[src/rtl/mem2_arbiter.sv]
// mem2_arbiter: shares OTTER data-memory port 2 between the CPU and a DMA engine.
// The CPU has priority, but a starvation counter guarantees the DMA a slot.
module mem2_arbiter #(
    parameter int ADDR_W       = 32,
    parameter int DATA_W       = 32,
    parameter int STARVE_LIMIT = 4
) (
    input  logic              clk,
    input  logic              rst_n,
    input  logic              cpu_req,
    input  logic              cpu_we,
    input  logic [ADDR_W-1:0] cpu_addr,
    input  logic [DATA_W-1:0] cpu_wdata,
    input  logic [1:0]        cpu_size,
    input  logic              cpu_sign,
    output logic              cpu_gnt,
    output logic              cpu_rvalid,
    output logic [DATA_W-1:0] cpu_rdata,
    input  logic              dma_req,
    input  logic              dma_we,
    input  logic [ADDR_W-1:0] dma_addr,
    input  logic [DATA_W-1:0] dma_wdata,
    input  logic [1:0]        dma_size,
    input  logic              dma_sign,
    output logic              dma_gnt,
    output logic              dma_rvalid,
    output logic [DATA_W-1:0] dma_rdata,
    output logic [ADDR_W-1:0] mem_addr,
    output logic [DATA_W-1:0] mem_wdata,
    output logic              mem_write,
    output logic              mem_read,
    output logic [1:0]        mem_size,
    output logic              mem_sign,
    input  logic [DATA_W-1:0] mem_rdata
);
    typedef enum logic [1:0] {OWN_NONE, OWN_CPU, OWN_DMA} owner_t;

    localparam logic [3:0] LIMIT = 4'(STARVE_LIMIT);

    logic [3:0] starve_cnt_q, starve_cnt_d;
    owner_t     rd_owner_q, rd_owner_d;
    logic       sel_dma;

    always_comb begin
        // rst_n gates the grants so nothing reaches memory while reset is held
        sel_dma      = rst_n & dma_req & (~cpu_req | (starve_cnt_q >= LIMIT));
        dma_gnt      = sel_dma;
        cpu_gnt      = rst_n & cpu_req & ~sel_dma;
        mem_addr     = sel_dma ? dma_addr : cpu_addr;
        mem_wdata    = sel_dma ? dma_wdata : cpu_wdata;
        mem_size     = sel_dma ? dma_size : cpu_size;
        mem_sign     = sel_dma ? dma_sign : cpu_sign;
        mem_read     = (cpu_gnt & ~cpu_we) | (dma_gnt & ~dma_we);
        mem_write    = (cpu_gnt & cpu_we) | (dma_gnt & dma_we);
        cpu_rvalid   = rst_n & (rd_owner_q == OWN_CPU);
        dma_rvalid   = rst_n & (rd_owner_q == OWN_DMA);
        cpu_rdata    = mem_rdata;
        dma_rdata    = mem_rdata;
        starve_cnt_d = (dma_req & ~dma_gnt) ? starve_cnt_q + {3'b000, starve_cnt_q != 4'hf} : 4'h0;
        rd_owner_d   = (cpu_gnt & ~cpu_we) ? OWN_CPU : (dma_gnt & ~dma_we) ? OWN_DMA : OWN_NONE;
    end

    always_ff @(posedge clk or negedge rst_n) begin
        if (!rst_n) begin
            starve_cnt_q <= 4'h0;
            rd_owner_q   <= OWN_NONE;
        end else begin
            starve_cnt_q <= starve_cnt_d;
            rd_owner_q   <= rd_owner_d;
        end
    end
endmodule
[config.mk]
export PLATFORM = ihp-sg13g2
export DESIGN_NAME = mem2_arbiter
export DESIGN_NICKNAME = d
export VERILOG_FILES = /design/src/rtl/mem2_arbiter.sv
export SDC_FILE = /design/constraint.sdc
export NUM_CORES = 1
export LEC_CHECK = 0
export ABC_AREA = 1
export CAP_MARGIN = 20
export CORE_MARGIN = 24
export CORE_UTILIZATION = 36
export CTS_CLUSTER_DIAMETER = 100
export DETAILED_ROUTE_END_ITERATION = 16
export DONT_BUFFER_PORTS = 1
export PLACE_DENSITY_LB_ADDON = 0.1
export SLEW_MARGIN = 15
export SYNTH_ARGS = -nofsm -noshare
export SYNTH_HDL_FRONTEND = slang
export SYNTH_SLANG_ARGS = --single-unit
[constraint.sdc]
create_clock -name clk -period 0.8 [get_ports clk]
set_input_delay 0.2 -clock clk [delete_from_list [all_inputs] [get_ports clk]]
set_output_delay 0.2 -clock clk [all_outputs]
set_load 0.01 [all_outputs]
======== Word level (Yosys, flattened, before mapping) ========
Index checks and enable logic that the tools add are counted.
cells by class
  order comparisons ....................... 1
  muxes and demuxes ....................... 7
  add/sub/neg operators ................... 1
  equality and inequality tests ........... 3
  bitwise gates (word level) .............. 18
operator list
  operator                                                               count
  32-bit 2-to-1 mux                                                      2
  1-bit AND                                                              11
  2-bit 2-to-1 mux                                                       3
  4-bit by 1-bit adder with 4-bit output                                 1
  4-bit by 3-bit >= comparator with 1-bit output, second input constant  1
  4-bit 2-to-1 mux                                                       1
  4-bit inequality test, second input constant                           1
  1-bit inverter                                                         4
  1-bit OR                                                               3
  2-bit by 1-bit equality test with 1-bit output, second input constant  1
  2-bit equality test, second input constant                             1
  1-bit 2-to-1 mux                                                       1
word-level totals
  bits in registers ....................... 6
  output and inout port bits .............. 137

======== Depth between registers and ports, before layout ========
Gate-level depths: netlist of the first run.
  depth in word-level cells ............... 7
  gate-level depth with buffers ........... 7

======== Least setup slack after synthesis of the first run ========
Ideal clock, no wire load.
  kind .................................... in2out
  start ................................... input dma_req
  end ..................................... output mem_wdata[13]
  stages on the path ...................... 6
  data required time ...................... 600 ps
  setup slack ............................. -74 ps
  arrival ................................. 674 ps
  path buffers ............................ 2
  cells stage by stage .................... nand2_1 > inv_1 > nand2_2 > buf_4 > buf_8 > o21ai_1
on the way
  word-level cells in the longest chain between the ends .. 3
ends and longest elaborated chain
  element                  line  text
  start, declared          19    input logic dma_req,
  1-bit AND (2 in series)  46    sel_dma = rst_n & dma_req & (~cpu_req | (starve_cnt_q >= LIMIT));
  32-bit 2-to-1 mux        50    mem_wdata = sel_dma ? dma_wdata : cpu_wdata;
  end, declared            29    output logic [DATA_W-1:0] mem_wdata,
No other way between the ends.

======== Worst setup path in the final report of the first run ========
  start ................................... register starve_cnt_q[2]
  end ..................................... output mem_wdata[2]
on the way
  word-level cells in the longest chain between the ends .. 4
ends and longest elaborated chain
  element                                         line  text
  start, declared                                 40    logic [3:0] starve_cnt_q, starve_cnt_d;
  start signal, assigned                          68    starve_cnt_q <= starve_cnt_d;
  4-bit by 3-bit >= comparator with 1-bit output  46
  1-bit OR                                        46
  1-bit AND                                       46
  32-bit 2-to-1 mux                               50
No other way between the ends.

==> impl_metrics.ini, run 1 <==
[critical_path]
reg2reg_depth = 10
worstSetupPathDepth = 9
worstSetupPathType = reg -> out
slowest_stage = dfrbpq_2
critical-path-max-stage-delay_ps = 180
cpLargestDelayFamily = buffers and inverters
crit_path_cell_trace = nor2_2, nand2_2, nand2_2, buf_8, buf_16, buf_16, buf_16, nand2_2, o21ai_1
cp_data_arrival_time_ps = 950
crit_fanout = 8
crit_path_end_kind = primary output
crit_required_ps = 600
cp-start-kind = flop
critPathBufInv = 4

[logic_synthesis]
netlist-cell-type-count = 17
synth_top_area_share_pct = 22.45
synth_area_um2 = 2707
yosysWarnings = 1
synth_area_leader_cell = o21ai_1
ys_ff_latch = 6
syn-instance-count = 318
ys_seq_area_share_pct = 10.86
synth_area_leaders = o21ai_1 22%, nand2_1 19%, buf_1 17%, inv_1 15%, dfrbpq_1 11%
syn_area_per_cell_um2 = 8.513
syn_nets = 490

[sta]
fin_crit_sh_pct = 143.7
fin_tns_setup_ps = -21450
slew_viol_final = 0
hold_viol = 0
fin_hold_ws_ps = 134.7
setup_viol = 76
drv_fanout = 0
rsz0062_at_grt = yes
setup_slack_ps = -349.5
clock_skew_ps = 2.986
maxSlewHeadroom_pct = 91.14
worst_pin_slew_ps = 222.1
fin_crit_ps = 1150
timing.fmax_mhz = 869.9

[drt]
wl_metal4_um = 206
antenna_left = 0
finalWirelength_mm = 10.26
drc_errors = 0
viasPerCell = 5.453
drt_pre_antenna_iters = 4
metal3_length_mm = 4.632
via_count = 1576
wl_per_cell_um = 35.50
wl_metal2_mm = 5.420
drt_iter0_markers = 93

[grt]
grt_start_max_net_pins = 11
grtUsageTotal_pct = 7.052
antenna_found_initial = 0
grt_pass1_wl_mm = 13.31
overflow = 0
first_global_vias = 1594

[floorplan]
die_y_um = 134.7
taps = 0
initial_core_util_pct = 37.68
ios = 309
die_w_um = 134.7
die-area_um2 = 18150
core_um2 = 7185
rows = 22

[run]
maxCapViolations = 0

[clocking]
tritoncts = done
path_clk_slew_ps = 30
clock-root-buffer = buf_4
cts.sinks = 6
cts.path.max_buffers = 2
numCtsBuffers = 3
insertion_delay_ps = 160
hold_buffers = 0
ctsHtreeMaxLevel = 1

[pwr]
finalPower_w = 0.001236
power_leakage_nw = 273.4
max-vdd-ir-drop_mv = 2.784
p_per_area_nw_per_um2 = 384.1

[final_layout]
antennaDiodeCount = 0
stdcell_area_um2 = 3219
area_delta_synth_final_pct = 18.90
drive_above_1_share_pct = 26.99
nNetsFinal = 463
post-route-util_pct = 44.80

[placement]
numPortBuffers = 0
placed_cell_area_um2 = 2455
place_congestion = 0.6029
dp_hpwl_mm = 9.416

[status]
violations = negative setup slack
status = complete, but fails checks

[worst_hold_path]
hold_class = in -> async
cells in the mapped netlist, drive strengths merged:
cell type	number
nand2	74
nand3	2
nor3	1
buf	79
a21oi	5
o21ai	67
nand4	1
inv	76
dfrbpq	6
xnor2	1
nor2	4
and3	1
nand2b	1
flip-flops by register name (all words and copies together) (netlist names):
signal        cells
starve_cnt_q      4
rd_owner_q        2
cells in the final DEF (no fill, tap or decap):
master and instances:
inv_1 74, o21ai_1 67, nand2_1 50, nand2_2 24
buf_8 21, buf_16 9, buf_2 9, buf_1 8
nor2_2 4, a21oi_2 4, dfrbpq_1 4, buf_4 3
inv_2 2, nand3_1 2, dfrbpq_2 2, and3_1 1
nor3_1 1, nand4_1 1, a21oi_1 1, nand2b_1 1
xnor2_1 1
through the flow:
step                std cells  worst slack, ps
global placement          282           -218.0
global route              289           -403.5
finish                    289           -349.5
floorplan                 318           -67.53
CTS                       287           -371.3
detailed placement        282           -240.1
worst paths after layout:
check,from,slack [ps],to
worst max-delay path,starve_cnt_q[2],-350,mem_wdata[2]
worst min-delay path,rst_n,130,starve_cnt_q[1]
worst max register to register,starve_cnt_q[2],-180,rd_owner_q[0]
worst min register to register,starve_cnt_q[0],330,starve_cnt_q[0]
max in group asynchronous,rst_n,640,rd_owner_q[0]
min in group clk,dma_req,160,starve_cnt_q[1]
cell families after synthesis:
family                    after synthesis  synth area share, %
DFF                                     6                10.86
AOI/OAI and AO/OA                      72                24.13
xor gates and xnor gates                1               0.5362
and+or+nand+nor                        84                23.39
buffers and inverters                 155                41.09
power by group:
group          total (W)  switching, W  internal (W)
combinational   0.000592      0.000314      0.000279
sequential      0.000434    0.00000838      0.000425
clock           0.000210     0.0000732      0.000137
layer usage:
layer | GRT usage, % | part of all wire (%) | vias to the layer above
Metal1 | - | - | 831
Metal2 | 16.73 | 53 | 712
Metal5 | 0 | 0 | -
Metal3 | 11.77 | 45 | 33
Metal4 | 0.2582 | 2.0 | 0
what timing repair did:
action | in CTS | in global routing
endpoints found under the hold margin | 0 | 0
resized for setup | 52 | 30
pin swaps | 17 | 16
setup endpoints to repair | 77 | 77
setup buffers | 2 | 2
cell type report:
class | instances | area (µm²)
fillers | 472 | 3966
flip-flops and latches | 6 | 297.6
multi-input cells | 157 | 1417
repair buffers | 47 | 1043
inverters | 76 | 417.3
clock buffers | 3 | 43.55
Power figures use the tool's default switching activity.
==> run 2, diff against run 1 <==
--- a/config.mk
+++ b/config.mk
@@ -17,3 +17,4 @@
 export SYNTH_ARGS = -nofsm -noshare
 export SYNTH_HDL_FRONTEND = slang
 export SYNTH_SLANG_ARGS = --single-unit
+export TNS_END_PERCENT = 5
==> impl_metrics.ini, run 2 (same netlist as run 1, synthesis figures left out) <==
[clocking]
insertion_delay_ps = 160
tritoncts = done
clock-root-buffer = buf_4
ctsHtreeMaxLevel = 1
numCtsBuffers = 3
path_clk_slew_ps = 30
cts.path.max_buffers = 2
cts.sinks = 6

[grt]
first_global_vias = 1595
overflow = 0
grtUsageTotal_pct = 6.950
antenna_found_initial = 0
grt_start_max_net_pins = 11
grt_pass1_wl_mm = 13.09

[critical_path]
crit_fanout = 7
worstSetupPathType = reg -> out
cp_data_arrival_time_ps = 950
cp-start-kind = flop
crit_required_ps = 600
rrSetupSlack_ps = -60
crit_path_end_kind = primary output

[final_layout]
nNetsFinal = 455
post-route-util_pct = 38.71
antennaDiodeCount = 0
top_register = starve_cnt_q
stdcell_area_um2 = 2781
layout_commonest_cell = inv_1
final_cell_mix = 75 x inv_1, 68 x nand2_1, 67 x o21ai_1
drive_above_1_share_pct = 15.30
area_delta_synth_final_pct = 2.748
largest_reg_flops = 4
reg_top3 = starve_cnt_q: 4 flops, rd_owner_q: 2 flops
fin_cells = 281

[floorplan]
taps = 0
die_w_um = 134.7
initial_core_util_pct = 37.68
rows = 22
core_um2 = 7185
ios = 309
die_y_um = 134.7
die-area_um2 = 18150

[placement]
place_inst = 276
numPortBuffers = 0
place_congestion = 0.6032
dp_hpwl_mm = 9.393
placed_cell_area_um2 = 2424

[sta]
fin_crit_ps = 1153
fin_tns_setup_ps = -22820
slew_viol_final = 0
clock_skew_ps = 2.091
maxSlewHeadroom_pct = 90.08
setup_viol = 77
hold_viol = 0
rsz0062_at_grt = yes
fin_crit_sh_pct = 144.2
drv_fanout = 0
timing.fmax_mhz = 867.0
worst_pin_slew_ps = 248.8
setup_slack_ps = -353.4

[run]
maxCapViolations = 0

[drt]
drc_errors = 0
metal3_length_mm = 4.245
finalWirelength_mm = 10.09
drt_pre_antenna_iters = 4
viasPerCell = 5.512
antenna_left = 0
via_count = 1549
drt_iter0_markers = 75
wl_metal2_mm = 5.731
top_layer = Metal4
wl_per_cell_um = 35.89
wl_metal4_um = 108

[pwr]
max-vdd-ir-drop_mv = 3.811
p_per_area_nw_per_um2 = 409.1
finalPower_w = 0.001138
power_leakage_nw = 289.9

[status]
status = complete, but fails checks
violations = negative setup slack

[worst_hold_path]
hold_class = in -> async
[run 2: changes by cell type in the layout (fill, tap and decap cells not counted), moves of 2 or more]
| cell | change |
|---|---|
| buf_16 | -6 |
| buf_4 | +2 |
| nor2_2 | -2 |
| nor2_1 | +2 |
| a21oi_1 | +4 |
| nand2_2 | -18 |
| a21oi_2 | -4 |
| nand2_1 | +18 |
| buf_8 | -4 |
[run 2: worst paths after layout]
| path | start | to | cells past startpoint |
|---|---|---|---|
| min reg2reg | starve_cnt_q[0] | starve_cnt_q[0] | 1 |
| min | rst_n | starve_cnt_q[1] | 0 |
| min in group clk | dma_req | starve_cnt_q[1] | 2 |
| max in group asynchronous | rst_n | starve_cnt_q[3] | 0 |
| max reg2reg | starve_cnt_q[2] | starve_cnt_q[3] | 8 |
| max | starve_cnt_q[2] | mem_addr[0] | 8 |
[run 2: power breakdown]
group | internal [W] | switching (W)
logic | 0.000204 | 0.000294
registers | 0.000425 | 0.00000799
clock network | 0.000136 | 0.0000698
[run 2: through the flow]
stage                     setup slack, ps  hold slack (ps)
after floorplan                    -67.53            272.8
after detailed placement           -230.3            302.2
after global placement             -217.9            302.0
after CTS                          -368.7            137.9
final                              -353.4            137.4
after global routing               -415.3            130.3
[run 2: cell type report]
type                       count  area [µm²]
inverter                      76       415.5
fill                         493        4404
timing repair buffer          39       704.0
sequential                     6       295.7
multi-input combinational    157        1323
clock buffer                   3       43.55
[run 2: layer usage]
layer,vias to the layer above,GRT usage (%)
Metal4,0,0.2840
Metal5,-,0
Metal3,33,11.27
Metal1,813,-
Metal2,703,16.89
[run 2: critical path, stage by stage, from the launching register on]
cell and delay (ps):
dfrbpq_2 190, nor2_2 40, nand2_2 40, nand2_2 80
buf_8 100, buf_8 80, buf_1 60, o21ai_1 90
buf_2 110
[run 2: repair_timing]
item / 4_1_cts / 5_1_grt
setup endpoints to repair: 77 / 77
hold buffers: 0 / 0
gates resized for setup: 2 / 35
hold endpoints to repair: 0 / 0
pin swaps: 1 / 7
setup buffers: 0 / 2
